The PDK used here is IHP SG13G2 with a modified .lib file: the timing, capacitance and power values were changed, while the .lef, .gds and wire RC files are unchanged. All results below are for the modified .lib, and differ from what the original PDK gives.

`src/rtl/sdram_arb_pkg.sv`:
```
// Shared types and default geometry for the SDRAM frame arbiter.
package sdram_arb_pkg;

  typedef enum logic [1:0] {
    IDLE  = 2'd0,
    ISSUE = 2'd1,
    BUSY  = 2'd2
  } arb_state_e;

  localparam int DEF_FRAME_WORDS = 307200;
  localparam int DEF_BURST_LEN   = 256;
  localparam int DEF_BUF1_BASE   = 32'h0020_0000;

endpackage

```
`src/rtl/sdram_frame_arbiter_frame_buf_sel.sv`:
```
// Double-buffer bookkeeping: latches camera/VGA frame-start events, applies
// them when the arbiter is idle, selects the write/read buffers and emits
// the FIFO flush pulses.
module frame_buf_sel (
  input  logic clk_i,
  input  logic rst_i,
  input  logic cam_start_i,
  input  logic vga_start_i,
  input  logic idle_i,
  input  logic wr_frame_full_i,
  output logic pending_o,
  output logic cam_apply_o,
  output logic vga_apply_o,
  output logic wr_flush_o,
  output logic rd_flush_o,
  output logic wr_buf_o,
  output logic rd_buf_o
);

  logic pend_cam_q, pend_cam_d;
  logic pend_vga_q, pend_vga_d;
  logic wr_buf_q, wr_buf_d;
  logic rd_buf_q, rd_buf_d;
  logic last_full_q, last_full_d;
  logic wr_flush_q, rd_flush_q;

  assign cam_apply_o = idle_i & pend_cam_q;
  assign vga_apply_o = idle_i & pend_vga_q;
  assign pending_o   = pend_cam_q | pend_vga_q;

  // Event latching and buffer swap; the camera event is resolved first so the
  // VGA side picks up a frame completed in the very same cycle.
  always_comb begin
    pend_cam_d  = (pend_cam_q & ~cam_apply_o) | cam_start_i;
    pend_vga_d  = (pend_vga_q & ~vga_apply_o) | vga_start_i;
    wr_buf_d    = wr_buf_q;
    last_full_d = last_full_q;
    rd_buf_d    = rd_buf_q;
    if (cam_apply_o && wr_frame_full_i) begin
      last_full_d = wr_buf_q;
      wr_buf_d    = ~wr_buf_q;
    end
    if (vga_apply_o) begin
      rd_buf_d = last_full_d;
    end
  end

  // State registers plus one-cycle flush pulses marking each applied event.
  always_ff @(posedge clk_i) begin
    if (rst_i) begin
      pend_cam_q  <= 1'b0;
      pend_vga_q  <= 1'b0;
      wr_buf_q    <= 1'b0;
      rd_buf_q    <= 1'b0;
      last_full_q <= 1'b0;
      wr_flush_q  <= 1'b0;
      rd_flush_q  <= 1'b0;
    end else begin
      pend_cam_q  <= pend_cam_d;
      pend_vga_q  <= pend_vga_d;
      wr_buf_q    <= wr_buf_d;
      rd_buf_q    <= rd_buf_d;
      last_full_q <= last_full_d;
      wr_flush_q  <= cam_apply_o;
      rd_flush_q  <= vga_apply_o;
    end
  end

  assign wr_flush_o = wr_flush_q;
  assign rd_flush_o = rd_flush_q;
  assign wr_buf_o   = wr_buf_q;
  assign rd_buf_o   = rd_buf_q;

endmodule

```
`src/rtl/sdram_frame_arbiter.sv`:
```
// SDRAM burst arbiter between the camera write FIFO and the VGA read FIFO.
// One burst is in flight at a time; frames are double-buffered so the display
// always reads the last completed camera frame.
// Optional statistics (urgent_cnt, wr_overrun) are built when ARB_STATS_EN
// is defined.
module sdram_frame_arbiter
  import sdram_arb_pkg::*;
#(
  parameter int ADDR_W       = 22,
  parameter int LVL_W        = 10,
  parameter int BURST_LEN    = DEF_BURST_LEN,
  parameter int FRAME_WORDS  = DEF_FRAME_WORDS,
  parameter int BUF1_BASE    = DEF_BUF1_BASE,
  parameter int RD_LOW_WATER = 128,
  parameter int FIFO_DEPTH   = 1024
) (
  input  logic              CLK,
  input  logic              RST,
  input  logic              cam_frame_start,
  input  logic              vga_frame_start,
  input  logic [LVL_W-1:0]  wr_fifo_level,
  input  logic [LVL_W-1:0]  rd_fifo_level,
  output logic              cmd_valid,
  input  logic              cmd_ready,
  output logic              cmd_write,
  output logic [ADDR_W-1:0] cmd_addr,
  output logic [8:0]        cmd_len,
  input  logic              cmd_done,
  output logic              wr_flush,
  output logic              rd_flush,
  output logic              wr_buf,
  output logic              rd_buf
`ifdef ARB_STATS_EN
  ,
  output logic [15:0]       urgent_cnt,
  output logic              wr_overrun
`endif
);

  localparam logic [ADDR_W-1:0] FRAME_A = ADDR_W'(FRAME_WORDS);
  localparam logic [ADDR_W-1:0] BURST_A = ADDR_W'(BURST_LEN);
  localparam logic [ADDR_W-1:0] BUF1_A  = ADDR_W'(BUF1_BASE);
  localparam logic [LVL_W:0]    BURST_L = (LVL_W+1)'(BURST_LEN);
  localparam logic [LVL_W:0]    LOW_L   = (LVL_W+1)'(RD_LOW_WATER);
  localparam logic [LVL_W:0]    DEPTH_L = (LVL_W+1)'(FIFO_DEPTH);

  arb_state_e        state_q, state_d;
  logic [ADDR_W-1:0] wr_addr_q, wr_addr_d;
  logic [ADDR_W-1:0] rd_addr_q, rd_addr_d;
  logic              cmd_write_q, cmd_write_d;
  logic [ADDR_W-1:0] cmd_addr_q, cmd_addr_d;

  logic              idle;
  logic              evt_pending;
  logic              cam_apply;
  logic              vga_apply;
  logic              wr_frame_full;
  logic              sel_wr_buf;
  logic              sel_rd_buf;
  logic [LVL_W:0]    wr_lvl;
  logic [LVL_W:0]    rd_lvl;
  logic [LVL_W:0]    rd_space;
  logic              wr_open;
  logic              rd_open;
  logic              urgent_rd;
  logic              want_wr;
  logic              want_rd;
  logic [ADDR_W-1:0] wr_base;
  logic [ADDR_W-1:0] rd_base;

  // Offsets stop at the end of the frame; there is no wrap within a frame.
  function automatic logic [ADDR_W-1:0] sat_advance(input logic [ADDR_W-1:0] a);
    if (a >= FRAME_A - BURST_A) begin
      return FRAME_A;
    end
    return a + BURST_A;
  endfunction

  assign idle          = (state_q == IDLE);
  assign wr_frame_full = (wr_addr_q == FRAME_A);

  frame_buf_sel u_buf_sel (
    .clk_i           (CLK),
    .rst_i           (RST),
    .cam_start_i     (cam_frame_start),
    .vga_start_i     (vga_frame_start),
    .idle_i          (idle),
    .wr_frame_full_i (wr_frame_full),
    .pending_o       (evt_pending),
    .cam_apply_o     (cam_apply),
    .vga_apply_o     (vga_apply),
    .wr_flush_o      (wr_flush),
    .rd_flush_o      (rd_flush),
    .wr_buf_o        (sel_wr_buf),
    .rd_buf_o        (sel_rd_buf)
  );

  assign wr_lvl    = {1'b0, wr_fifo_level};
  assign rd_lvl    = {1'b0, rd_fifo_level};
  assign rd_space  = DEPTH_L - rd_lvl;
  assign wr_open   = (wr_addr_q < FRAME_A);
  assign rd_open   = (rd_addr_q < FRAME_A);
  assign urgent_rd = (rd_lvl < LOW_L) && rd_open;
  assign want_wr   = (wr_lvl >= BURST_L) && wr_open;
  assign want_rd   = (rd_space >= BURST_L) && rd_open;
  assign wr_base   = sel_wr_buf ? BUF1_A : '0;
  assign rd_base   = sel_rd_buf ? BUF1_A : '0;

  // Command FSM: frame events take the idle cycle, otherwise arbitrate and
  // register the chosen burst; addresses advance once the burst completes.
  always_comb begin
    state_d     = state_q;
    wr_addr_d   = wr_addr_q;
    rd_addr_d   = rd_addr_q;
    cmd_write_d = cmd_write_q;
    cmd_addr_d  = cmd_addr_q;
    unique case (state_q)
      IDLE: begin
        if (evt_pending) begin
          if (cam_apply) wr_addr_d = '0;
          if (vga_apply) rd_addr_d = '0;
        end else if (urgent_rd) begin
          cmd_write_d = 1'b0;
          cmd_addr_d  = rd_base + rd_addr_q;
          state_d     = ISSUE;
        end else if (want_wr) begin
          cmd_write_d = 1'b1;
          cmd_addr_d  = wr_base + wr_addr_q;
          state_d     = ISSUE;
        end else if (want_rd) begin
          cmd_write_d = 1'b0;
          cmd_addr_d  = rd_base + rd_addr_q;
          state_d     = ISSUE;
        end
      end
      ISSUE: begin
        if (cmd_ready) state_d = BUSY;
      end
      BUSY: begin
        if (cmd_done) begin
          if (cmd_write_q) wr_addr_d = sat_advance(wr_addr_q);
          else             rd_addr_d = sat_advance(rd_addr_q);
          state_d = IDLE;
        end
      end
      default: state_d = IDLE;
    endcase
  end

  // FSM, address counter and command field registers.
  always_ff @(posedge CLK) begin
    if (RST) begin
      state_q     <= IDLE;
      wr_addr_q   <= '0;
      rd_addr_q   <= '0;
      cmd_write_q <= 1'b0;
      cmd_addr_q  <= '0;
    end else begin
      state_q     <= state_d;
      wr_addr_q   <= wr_addr_d;
      rd_addr_q   <= rd_addr_d;
      cmd_write_q <= cmd_write_d;
      cmd_addr_q  <= cmd_addr_d;
    end
  end

  assign cmd_valid = (state_q == ISSUE);
  assign cmd_write = cmd_write_q;
  assign cmd_addr  = cmd_addr_q;
  assign cmd_len   = 9'(BURST_LEN);
  assign wr_buf    = sel_wr_buf;
  assign rd_buf    = sel_rd_buf;

`ifdef ARB_STATS_EN
  logic        urgent_grant;
  logic [15:0] urgent_cnt_q;
  logic        wr_overrun_q;

  assign urgent_grant = idle && !evt_pending && urgent_rd;

  // Saturating urgent-read grant counter and sticky camera FIFO overrun flag.
  always_ff @(posedge CLK) begin
    if (RST) begin
      urgent_cnt_q <= '0;
      wr_overrun_q <= 1'b0;
    end else begin
      if (urgent_grant && (urgent_cnt_q != 16'hFFFF)) begin
        urgent_cnt_q <= urgent_cnt_q + 16'd1;
      end
      if (wr_lvl == DEPTH_L - 1'b1) begin
        wr_overrun_q <= 1'b1;
      end
    end
  end

  assign urgent_cnt = urgent_cnt_q;
  assign wr_overrun = wr_overrun_q;
`endif

endmodule

```
`config.mk`:
```
export PLATFORM = ihp-sg13g2
export DESIGN_NAME = sdram_frame_arbiter
export DESIGN_NICKNAME = d
export VERILOG_FILES = /design/src/rtl/sdram_arb_pkg.sv /design/src/rtl/sdram_frame_arbiter_frame_buf_sel.sv /design/src/rtl/sdram_frame_arbiter.sv
export SDC_FILE = /design/constraint.sdc
export NUM_CORES = 1
export LEC_CHECK = 0
export BUFFER_PORTS_ARGS = -buffer_cell sg13g2_buf_2
export CORE_MARGIN = 22
export CORE_UTILIZATION = 55
export CTS_CLUSTER_SIZE = 4
export DETAILED_ROUTE_END_ITERATION = 12
export HOLD_SLACK_MARGIN = 0.08
export LIB_FILES = /design/modified/sg13g2_stdcell_typ_1p20V_25C.lib
export MAX_ROUTING_LAYER = Metal4
export PLACE_DENSITY = 0.85
export SYNTH_ARGS = -nofsm -noshare
export SYNTH_HDL_FRONTEND = slang
export SYNTH_HIERARCHICAL = 1
export SYNTH_SLANG_ARGS = --single-unit
export TNS_END_PERCENT = 1
```
`constraint.sdc`:
```
create_clock -name CLK -period 6.7 [get_ports CLK]
set_clock_uncertainty 0.15 [all_clocks]
set_input_delay 0.67 -clock CLK [delete_from_list [all_inputs] [get_ports CLK]]
set_output_delay 0.67 -clock CLK [all_outputs]
set_load 0.02 [all_outputs]
```
`ihp-sg13g2_excerpts/config.mk`:
```
# Excerpt of ihp-sg13g2/config.mk
# The design's config.mk overrides what is set with ?=.
export DONT_USE_CELLS += \
sg13g2_lgcp_1 \
sg13g2_sighold \
sg13g2_slgcp_1 \
sg13g2_dfrbp_2
export CORE_MARGIN ?= 17.5
export PLACE_DENSITY ?= 0.65
export MIN_ROUTING_LAYER    ?= Metal2
export MAX_ROUTING_LAYER    ?= Metal5
```
`ihp-sg13g2_excerpts/tech.lef`:
```
# Excerpt of ihp-sg13g2/lef/sg13g2_tech.lef
LAYER Metal2
  TYPE ROUTING ;
  DIRECTION VERTICAL ;
  PITCH 0.48 ;
  WIDTH 0.20 ;
END Metal2
LAYER Metal3
  TYPE ROUTING ;
  DIRECTION HORIZONTAL ;
  PITCH 0.42 ;
  WIDTH 0.20 ;
END Metal3
LAYER Metal4
  TYPE ROUTING ;
  DIRECTION VERTICAL ;
  PITCH 0.48 ;
  WIDTH 0.20 ;
END Metal4
LAYER Metal5
  TYPE ROUTING ;
  DIRECTION HORIZONTAL ;
  PITCH 0.42 ;
  WIDTH 0.20 ;
END Metal5
# Excerpt of ihp-sg13g2/lef/sg13g2_stdcell.lef
SITE CoreSite
  CLASS CORE ;
  SIZE 0.48 BY 3.78 ;
END CoreSite
```
`ihp-sg13g2_excerpts/setRC.tcl`:
```
# Excerpt of ihp-sg13g2/setRC.tcl
# Resistance in kohm and capacitance in pF, per um of wire. Final timing uses extracted values instead.
set_layer_rc -layer Metal2 -resistance 2.53519E-03 -capacitance 1.69121E-04
set_layer_rc -layer Metal3 -resistance 1.54329E-03 -capacitance 1.82832E-04
set_layer_rc -layer Metal4 -resistance 6.31424E-04 -capacitance 1.66454E-04
set_layer_rc -layer Metal5 -resistance 6.84051E-04 -capacitance 8.57431E-05
set_wire_rc -signal -resistance 2.07259E-03 -capacitance 1.73072E-04
set_wire_rc -clock -resistance 2.48603E-03 -capacitance 1.44812E-04
```
`ihp-sg13g2_excerpts/modified/cells.lib`:
```
/* modified .lib (not the original values) */
/* Excerpt of the modified library that the flow read. Cells: for some kinds of gate, the type with
   the most instances after synthesis. Some cells of the worst setup path after layout are included.
   Some of that path's arcs have their delay table, with only the index points near the path's slews
   and loads. Where several tables fit an arc's edges, the slowest sets its delay; tables that set
   no delay on this path are left out. Further tables are examples, with their first few index
   points only. Everything else is left out. */
/* /design/modified/sg13g2_stdcell_typ_1p20V_25C.lib (modified) */
library (sg13g2_stdcell_typ_1p20V_25C) {
  delay_model : table_lookup;
  capacitive_load_unit (1,pf);
  leakage_power_unit : "1pW";
  time_unit : "1ns";
  voltage_unit : "1V";
  nom_voltage : 1.2;
  power_lut_template (POWER_7x7ds1) {
    variable_1 : input_transition_time;
    variable_2 : total_output_net_capacitance;
  }
  lu_table_template (TIMING_DELAY_7x7ds1) {
    variable_1 : input_net_transition;
    variable_2 : total_output_net_capacitance;
  }
  power_lut_template (passive_POWER_7x1ds1) {
    variable_1 : input_transition_time;
  }
  cell (sg13g2_a21oi_1) {
    area : 9.072;
    cell_leakage_power : 179.729;
    pin (Y) {
      direction : "output";
      function : "!((A1*A2)+B1)";
    }
    pin (A1) {
      direction : "input";
      capacitance : 0.00286322;
    }
    pin (A2) {
      direction : "input";
      capacitance : 0.00289702;
    }
    pin (B1) {
      direction : "input";
      capacitance : 0.00273438;
    }
  }
  cell (sg13g2_a22oi_1) {
    area : 10.8486;
    pin (Y) {
      direction : "output";
      function : "!((A1*A2)+(B1*B2))";
      timing () {
        related_pin : "A2";
        timing_sense : negative_unate;
        timing_type : combinational;
        when : "(A1 * B1)";
        cell_rise (TIMING_DELAY_7x7ds1) {
          index_1 ("0.0186, 0.0966, 0.174");
          index_2 ("0.0234, 0.039");
          values ( \
            "0.328611, 0.481608", \
            "0.386376, 0.540319", \
            "0.434867, 0.589952" \
          );
        }
      }
    }
    pin (A1) {
      direction : "input";
      capacitance : 0.00294843;
    }
    pin (A2) {
      direction : "input";
      capacitance : 0.00294091;
    }
    pin (B1) {
      direction : "input";
      capacitance : 0.00288598;
    }
    pin (B2) {
      direction : "input";
      capacitance : 0.00286462;
    }
  }
  cell (sg13g2_and2_1) {
    area : 9.072;
    cell_leakage_power : 297.238;
    pin (X) {
      direction : "output";
      function : "(A*B)";
      timing () {
        related_pin : "A";
        timing_sense : positive_unate;
        timing_type : combinational;
        cell_rise (TIMING_DELAY_7x7ds1) {
          index_1 ("0.174, 0.3294");
          index_2 ("0.001, 0.0234");
          values ( \
            "0.139945, 0.222528", \
            "0.174875, 0.260871" \
          );
        }
      }
    }
    pin (A) {
      direction : "input";
      capacitance : 0.00274596;
    }
    pin (B) {
      direction : "input";
      capacitance : 0.00273901;
    }
  }
  cell (sg13g2_buf_1) {
    area : 7.2576;
    cell_leakage_power : 189.745;
    pin (X) {
      direction : "output";
      function : "A";
      timing () {
        related_pin : "A";
        timing_sense : positive_unate;
        timing_type : combinational;
        cell_rise (TIMING_DELAY_7x7ds1) {
          index_1 ("0.0186, 0.0966");
          index_2 ("0.001, 0.0234, 0.039");
          values ( \
            "0.0611321, 0.141837, 0.195436", \
            "0.102058, 0.18355, 0.237236" \
          );
        }
      }
    }
    pin (A) {
      direction : "input";
      capacitance : 0.00205968;
    }
  }
  cell (sg13g2_dfrbpq_1) {
    area : 48.9888;
    cell_leakage_power : 694.302;
    pin (Q) {
      direction : "output";
      function : "IQ";
      timing () {
        related_pin : "CLK";
        timing_sense : non_unate;
        timing_type : rising_edge;
        cell_fall (TIMING_DELAY_7x7ds1) {
          index_1 ("0.0186, 0.0966");
          index_2 ("0.001, 0.0234, 0.039");
          values ( \
            "0.191313, 0.259306, 0.302226", \
            "0.237949, 0.306098, 0.349188" \
          );
        }
      }
    }
    pin (CLK) {
      direction : "input";
      capacitance : 0.00296356;
      internal_power () {
        rise_power (passive_POWER_7x1ds1) {
          index_1 ("0.0186, 0.0966, 0.174");
          values ( \
            "0.0138085, 0.0133256, 0.0133586" \
          );
        }
      }
    }
    pin (D) {
      direction : "input";
      capacitance : 0.00151899;
    }
    pin (RESET_B) {
      direction : "input";
      capacitance : 0.00544273;
    }
    ff (IQ,IQN) {
      clear : "RESET_B'";
      clocked_on : "CLK";
      next_state : "D";
    }
  }
  cell (sg13g2_inv_1) {
    area : 5.4432;
    cell_leakage_power : 124.116;
    pin (Y) {
      direction : "output";
      function : "!(A)";
      timing () {
        related_pin : "A";
        timing_sense : negative_unate;
        timing_type : combinational;
        cell_fall (TIMING_DELAY_7x7ds1) {
          index_1 ("0.6408, 1.263");
          index_2 ("0.001, 0.0234, 0.039");
          values ( \
            "0.109813, 0.369862, 0.472794", \
            "0.142204, 0.508637, 0.655874" \
          );
        }
      }
    }
    pin (A) {
      direction : "input";
      capacitance : 0.00326889;
    }
  }
  cell (sg13g2_mux2_2) {
    area : 19.9584;
    cell_leakage_power : 643.327;
    pin (X) {
      direction : "output";
      function : "(!S*A0)+(S*A1)";
      timing () {
        related_pin : "A0";
        timing_sense : positive_unate;
        timing_type : combinational;
        cell_rise (TIMING_DELAY_7x7ds1) {
          index_1 ("0.0186, 0.0966, 0.174");
          index_2 ("0.001, 0.0468");
          values ( \
            "0.104413, 0.194604", \
            "0.148119, 0.238829", \
            "0.179871, 0.272485" \
          );
        }
      }
    }
    pin (A0) {
      direction : "input";
      capacitance : 0.00310473;
    }
    pin (A1) {
      direction : "input";
      capacitance : 0.0032203;
    }
    pin (S) {
      direction : "input";
      capacitance : 0.00564724;
    }
  }
  cell (sg13g2_nand3_1) {
    area : 9.072;
    cell_leakage_power : 101.134;
    pin (Y) {
      direction : "output";
      function : "!(A*B*C)";
    }
    pin (A) {
      direction : "input";
      capacitance : 0.00279338;
    }
    pin (B) {
      direction : "input";
      capacitance : 0.00291921;
    }
    pin (C) {
      direction : "input";
      capacitance : 0.00288979;
    }
  }
  cell (sg13g2_nand3b_1) {
    area : 12.7008;
    pin (Y) {
      direction : "output";
      function : "!(!A_N*B*C)";
      timing () {
        related_pin : "C";
        timing_sense : negative_unate;
        timing_type : combinational;
        cell_fall (TIMING_DELAY_7x7ds1) {
          index_1 ("0.0186, 0.0966");
          index_2 ("0.001, 0.0234");
          values ( \
            "0.0662582, 0.215942", \
            "0.0937439, 0.249646" \
          );
        }
      }
    }
    pin (A_N) {
      direction : "input";
      capacitance : 0.00215588;
    }
    pin (B) {
      direction : "input";
      capacitance : 0.0028839;
    }
    pin (C) {
      direction : "input";
      capacitance : 0.00290014;
    }
  }
  cell (sg13g2_nor2_1) {
    area : 7.2576;
    cell_leakage_power : 97.8497;
    pin (Y) {
      direction : "output";
      function : "!(A+B)";
      timing () {
        related_pin : "A";
        timing_sense : negative_unate;
        timing_type : combinational;
        cell_fall (TIMING_DELAY_7x7ds1) {
          index_1 ("0.174, 0.3294, 0.6408");
          index_2 ("0.001, 0.0234");
          values ( \
            "0.087797, 0.209411", \
            "0.114432, 0.279906", \
            "0.150382, 0.38357" \
          );
        }
      }
      internal_power () {
        related_pin : "B";
        rise_power (POWER_7x7ds1) {
          index_1 ("0.0186, 0.0966, 0.174");
          index_2 ("0.001, 0.0234, 0.039");
          values ( \
            "0.00210409, 0.00249764, 0.0025", \
            "0.00202551, 0.00225905, 0.0022925", \
            "0.00217066, 0.00223821, 0.00225615" \
          );
        }
      }
    }
    pin (A) {
      direction : "input";
      capacitance : 0.00370963;
    }
    pin (B) {
      direction : "input";
      capacitance : 0.00356125;
    }
  }
  cell (sg13g2_o21ai_1) {
    area : 9.072;
    cell_leakage_power : 182.362;
    pin (Y) {
      direction : "output";
      function : "!((A1+A2)*B1)";
      timing () {
        related_pin : "A1";
        timing_sense : negative_unate;
        timing_type : combinational;
        cell_rise (TIMING_DELAY_7x7ds1) {
          index_1 ("0.0186, 0.0966, 0.174");
          index_2 ("0.001, 0.0234, 0.039");
          values ( \
            "0.102936, 0.344386, 0.509715", \
            "0.146836, 0.394289, 0.560055", \
            "0.175381, 0.436998, 0.60337" \
          );
        }
      }
      internal_power () {
        related_pin : "B1";
        rise_power (POWER_7x7ds1) {
          index_1 ("0.0186, 0.0966");
          index_2 ("0.001, 0.0234");
          values ( \
            "0.00150174, 0.00195714", \
            "0.00136574, 0.00174785" \
          );
        }
      }
    }
    pin (A1) {
      direction : "input";
      capacitance : 0.00374242;
    }
    pin (A2) {
      direction : "input";
      capacitance : 0.00370807;
    }
    pin (B1) {
      direction : "input";
      capacitance : 0.00356269;
    }
  }
  cell (sg13g2_or2_1) {
    area : 9.072;
    cell_leakage_power : 206.811;
    pin (X) {
      direction : "output";
      function : "(A+B)";
      timing () {
        related_pin : "A";
        timing_sense : positive_unate;
        timing_type : combinational;
        cell_rise (TIMING_DELAY_7x7ds1) {
          index_1 ("0.0186, 0.0966");
          index_2 ("0.001, 0.0234, 0.039");
          values ( \
            "0.0682037, 0.148033, 0.200587", \
            "0.113172, 0.193634, 0.246252" \
          );
        }
      }
    }
    pin (A) {
      direction : "input";
      capacitance : 0.00254281;
    }
    pin (B) {
      direction : "input";
      capacitance : 0.00236603;
    }
  }
  cell (sg13g2_tiehi) {
    area : 7.2576;
    cell_leakage_power : 129.487;
    pin (L_HI) {
      direction : "output";
      function : "1";
    }
  }
  cell (sg13g2_xnor2_1) {
    area : 14.5152;
    cell_leakage_power : 436.278;
    pin (Y) {
      direction : "output";
      function : "!(A^B)";
      timing () {
        related_pin : "A";
        timing_sense : non_unate;
        timing_type : combinational;
        cell_rise (TIMING_DELAY_7x7ds1) {
          index_1 ("0.0186, 0.0966, 0.174");
          index_2 ("0.001, 0.0234, 0.039");
          values ( \
            "0.0946492, 0.324362, 0.480844", \
            "0.142572, 0.380334, 0.537449", \
            "0.172342, 0.428679, 0.587151" \
          );
        }
      }
    }
    pin (A) {
      direction : "input";
      capacitance : 0.00511583;
    }
    pin (B) {
      direction : "input";
      capacitance : 0.00463036;
    }
  }
}
```
(results with the modified .lib)
======== Word-level counts from Yosys, hierarchy flattened ========
Index checks and enable logic that the tools add are counted.
operators by class
  $add $sub $neg .......................... 5
  bitwise gates (word level) .............. 11
  magnitude comparators ................... 7
  reductions and logical operators ........ 11
  muxes and demuxes ....................... 38
  equal/unequal tests ..................... 12
operator list
  cell                    number
  $mux 22                 17
  $pmux 22 s2             2
  $add 22x22->22          2
  $add 22x9->22 const B   2
  $ge 22x19->1 const B    2
  $lt 22x19->1 const B    2
  $eq 22x19->1 const B    1
  $ne 2x2->1 const B      7
  $mux 1                  12
  $mux 2                  6
  $ge 11x9->1 const B     1
  $sub 11x10->11 const A  1
  $ge 10x9->1 const B     1
  $lt 10x8->1 const B     1
  $reduce_and 5->1        2
  $pmux 2 s3              1
  $and 1x1->1             4
  $logic_and 1x1->1       4
  $ne 4x4->1 const B      1
  $not 1->1               4
  $reduce_and 4->1        1
  $or 1x1->1              3
  $reduce_and 3->1        1
  $reduce_bool 3->1       1
  other kinds (5)         5
word-level totals
  input bits .............................. 26
  bits in registers ....................... 76
  output and inout bits ................... 37

======== Logic depth before layout (Yosys ltp) ========
  depth after elaboration ................. 9
  mapped depth ............................ 10

======== Cells and area by module ========
Netlist, hierarchy kept.
by module, submodules not included
  module               area each (um2)  cells each  times used
  sdram_frame_arbiter  4376.3           299         1
  frame_buf_sel        555.2            30          1

======== Worst setup path before layout ========
Ideal clock, no wire load.
  kind .................................... input to register
  start point ............................. input rd_fifo_level[7]
  end point ............................... register cmd_addr_q[10] (netlist: cmd_addr[10])
  path slack .............................. 4.262 ns
  arrival ................................. 2.059 ns
  buffers on the path ..................... 0
  setup time .............................. 0.229 ns
  stages on the path ...................... 5
  data required time ...................... 6.321 ns
  cell sequence ........................... nor4_1 a21oi_2 a21o_2 o21ai_1 a221oi_1
between the ends
  word-level cells in the longest chain between the ends .. 5
  elaborated cells between the ends (all ways) .. 8
ends and longest elaborated chain
  what                         line                        text
  start: declaration           sdram_frame_arbiter.sv:22   input logic [LVL_W-1:0] rd_fifo_level,
  $sub 11x10->11               sdram_frame_arbiter.sv:100  assign rd_space = DEPTH_L - rd_lvl;
  $ge 11x9->1                  sdram_frame_arbiter.sv:105  assign want_rd = (rd_space >= BURST_L) && rd_open;
  $logic_and 1x1->1            sdram_frame_arbiter.sv:105
  $reduce_bool 3->1 (no line)  -
  $reduce_and 3->1 (no line)   -
  end signal: assignment       sdram_frame_arbiter.sv:163  cmd_addr_q <= cmd_addr_d;
  end: declaration             sdram_frame_arbiter.sv:51   logic [ADDR_W-1:0] cmd_addr_q, cmd_addr_d;
Several ways; a longest one is shown, not always the timed one.
A chain may end at the register's enable or synchronous reset.

======== Worst setup path after layout ========
  start point ............................. register state_q[0]
  end point ............................... register wr_addr_q[10]
between the ends
  word-level cells in the longest chain between the ends .. 4
  elaborated cells between the ends (all ways) .. 10
ends and longest elaborated chain
  what                        line                                     text
  start: declaration          sdram_frame_arbiter.sv:47                arb_state_e state_q, state_d;
  start signal: assignment    sdram_frame_arbiter.sv:159               state_q <= state_d;
  $logic_not 2->1             sdram_frame_arbiter.sv:79                assign idle = (state_q == IDLE);
  named net idle              sdram_frame_arbiter.sv:53                logic idle;
  $and 1x1->1                 sdram_frame_arbiter_frame_buf_sel.sv:27  assign cam_apply_o = idle_i & pend_cam_q;
  named net cam_apply         sdram_frame_arbiter.sv:55                logic cam_apply;
  $ne 2x2->1 (no line)        -
  $reduce_and 5->1 (no line)  -
  end signal: assignment      sdram_frame_arbiter.sv:160               wr_addr_q <= wr_addr_d;
  end: declaration            sdram_frame_arbiter.sv:48                logic [ADDR_W-1:0] wr_addr_q, wr_addr_d;
The timed path passes the listed nets, and every way through them passes these cells.

======== Use of the excerpt's cells after synthesis ========
cells by type
  library cell      number  area of all instances (um2)
  dfrbpq_1          44      2155.5
  o21ai_1           37      335.7
  inv_1             31      168.7
  nor2_1            30      217.7
  buf_1             27      196.0
  a21oi_1           20      181.4
  nand3_1           14      127.0
  and2_1            10      90.7
  xnor2_1           7       101.6
  nand3b_1          5       63.5
  or2_1             4       36.3
  a22oi_1           2       21.7
  tiehi             2       14.5
  mux2_2            1       20.0
  other types (23)  95      1201.1
  total             329     4931.5

======== Cell delays on the worst setup path of the routed design ========
Extracted parasitics: loads include the wires, and delays are computed at the effective capacitance, not at the whole load.
start of the path
  kind .................................... register to register
  clock arrival at the launching flip-flop .. 0.2863 ns
arc by arc
  library cell  timing arc  edges         wire delay to the input (ns)  input transition (ns)  load capacitance (pF)  cell delay (ns)
  dfrbpq_1      CLK to Q    rise to fall  0.0000                        0.0549                 0.0361                 0.3155
  nor2_1        B to Y      fall to rise  0.0007                        0.1436                 0.0221                 0.2824
  and2_1        A to X      rise to rise  0.0002                        0.2769                 0.0069                 0.1853
  nand3b_1      C to Y      rise to fall  0.0000                        0.0561                 0.0038                 0.0984
  a21oi_1       A2 to Y     fall to rise  0.0000                        0.0678                 0.0456                 0.5740
  inv_1         A to Y      rise to fall  0.0012                        0.6744                 0.0089                 0.2049
  a22oi_1       A2 to Y     fall to rise  0.0000                        0.1711                 0.0352                 0.5498
  nor2_1        A to Y      rise to fall  0.0007                        0.5485                 0.0024                 0.1533
at the end point
  arrival ................................. 2.6528 ns
  data required time ...................... 6.6612 ns
  path slack .............................. 4.0084 ns

(results with the modified .lib)
==> results.cfg <==
[min_path]
hold_path_startpoint = cmd_addr[11]
min-delay-path-class = flip-flop to flip-flop

[drt]
wl_metal2_mm = 4.65
via_per_inst = 5.66
drc = 0
wl_metal3_mm = 4.01
metal4_length_um = 287
routed_wl_mm = 8.95
firstDrtPassIters = 4
wl_per_cell_um = 21.6
vias = 2342
drt_iter0_drc = 111
ant_nets = 0

[finish]
seq_area_um2 = 2160
final_nets = 438
n_antenna_cell = 0
drive_above_1_share = 0.123
utilization = 0.642
syn2layout_area_growth_pct = 11.7
n_fill_cell = 459
final_common_cell = tiehi
multi_input_area_um2 = 2160
layout_common_cells = tiehi, dfrbpq_1, o21ai_1

[global_route]
grt_usage = 0.0917
grt_pass1_vias = 2413
grt_remaining_overflow = 0
grt_pass1_wl_mm = 14.5
grt_max_degree = 9
antenna_found_initial = 0

[timing]
worst_slew_pin_slew_ns = 0.775
fin_tns_setup_ns = 0
hold_viol_final = 0
min_period_ns = 2.69
relSlewSlack = 0.691
drv_slew = 0
rsz0062_at_grt = no
fmax_ghz = 0.372
timing.final.ws_setup_ns = 4.01
setup_viol = 0
drv_fanout = 0
fin_crit_sh = 0.402

[clock_network]
cts_tree = done
cts_buffers = 9
clk_pin_slew_ns = 0.05
cts-root-buf = buf_4
cts_sinks = 44
clk_latency_ns = 0.29
htree_levels = 3
cts_resized = 0
hold_buffers = 0
cts.path.max_buffers = 2
cts_setup_buffers = 0

[yosys]
yosysTopAreaCell = dfrbpq_1
synth_top_area_frac = 0.437
synth-seq-cells = 44
yosys-top-cells-area = dfrbpq_1, o21ai_1, nor2_1
yosys_warnings = 4
synth_cell_types = 37
ys_seq_area_frac = 0.437
synthCells = 329
syn_area_um2 = 4930
syn_area_per_cell_um2 = 15.0
synth_flop_cell = dfrbpq_1

[floorplan]
die_area_um2 = 19200
core_um2 = 8580
ioPinCount = 63
die_y_um = 139
initial_utilization = 0.575
core.rowCount = 24
taps = 0
die_x_um = 139

[setup_path]
cp-startpoint = state_q[0]
cp-start-kind = flip-flop
rr_worst_depth = 7
reg2reg_to = wr_addr_q[10]
cp-end-kind = flip-flop
cp.arrival_ns = 2.65
crit_chain = nor2_1, and2_1, nand3b_1, a21oi_1, inv_1, a22oi_1, nor2_1
r2r_start = state_q[0]
path_class = flip-flop to flip-flop
cp_common_cell = nor2_1
cpPeakStageDelay_ns = 0.57
r2r_slack_ns = 4.01
path_delay_family = compound AO/OA/AOI/OAI gates
path_max_fanout = 8
cp.required_ns = 6.66
crit_cells = 7
cp_num_buf_inv = 1
endpoint = wr_addr_q[10]
crit_slowest_cell = a21oi_1

[place]
gp_congestion = 0.679
hpwl_mm = 7.09
port_buffers = 35
pre_cts_ws_ns = 3.91

[pwr]
p_per_area_nw_per_um2 = 116
peakVddDrop_mv = 0.889
leakagePower_uw = 0.429

[job]
cap_violations = 0

[status]
outcome = completed
[layer usage]
layer	part of all wire	GRT usage	up-vias
Metal5	0	-	-
Metal1	-	-	1244
Metal3	0.45	0.100	59
Metal2	0.52	0.172	1039
Metal4	0.032	0	0
[where the power goes]
group / internal, uW / switching [uW] / total (uW)
Combinational: 20.3 / 41.2 / 61.6
Sequential: 463 / 6.11 / 469
Clock: 48.4 / 60.4 / 109
[how the worst min path moves through the flow]
stage | end | cells past startpoint
after floorplan | u_buf_sel/rd_flush_o | 2
after global placement | u_buf_sel/rd_flush_o | 2
after detailed placement | u_buf_sel/rd_flush_o | 2
after CTS | u_buf_sel/rd_flush_o | 2
after global routing | cmd_addr[21] | 2
final | cmd_addr[11] | 2
[Yosys cell counts, types with 6 or more instances]
master / instances
and2_1: 10
nor3_1: 8
a21oi_1: 20
nand2_1: 12
buf_8: 7
o21ai_1: 37
buf_1: 27
inv_1: 31
nor2_1: 30
nand2b_1: 8
a221oi_1: 14
nand3_1: 14
dfrbpq_1: 44
a21o_1: 9
xor2_1: 6
xnor2_1: 7
[metrics by stage]
step	total power, uW	instances	instance area, um2	hold WS (ns)
after floorplan	524	389	5370	0.218
after global placement	535	401	5360	0.249
after detailed placement	537	401	5360	0.262
after CTS	643	414	5510	0.284
after global routing	661	414	5510	0.311
final	639	414	5510	0.281
[worst min-delay path, cell delays in order, from the launching register on]
cell and delay [ns]:
dfrbpq_1 0.23, inv_1 0.04, a221oi_1 0.11
[cell families after synthesis]
| kind of cell | Yosys count | synth area share |
|---|---|---|
| simple gates | 116 | 0.215 |
| compound gates | 84 | 0.180 |
| buf+inv | 68 | 0.121 |
| flops | 44 | 0.437 |
| xor+xnor | 13 | 0.0383 |
| other cells | 3 | 0.00442 |
| mux | 1 | 0.00405 |
[registers in the layout, summed over array words and instances (netlist names)]
name,flops
cmd_addr,12
rd_addr_q,11
wr_addr_q,11
state_q,2
cmd_write,1
u_buf_sel/last_full_q,1
u_buf_sel/pend_cam_q,1
u_buf_sel/pend_vga_q,1
u_buf_sel/rd_buf_o,1
u_buf_sel/rd_flush_o,1
u_buf_sel/wr_buf_o,1
u_buf_sel/wr_flush_o,1
[cell type report]
| class | count | share of cell area |
|---|---|---|
| multi-input cells | 214 | 0.391 |
| flip-flops and latches | 44 | 0.391 |
| tie cells | 63 | 0.0830 |
| repair buffers | 49 | 0.0761 |
| inverters | 31 | 0.0306 |
| clock buffers | 9 | 0.0237 |
| clock inverters | 4 | 0.00395 |
(Power assumes the default switching activity.)
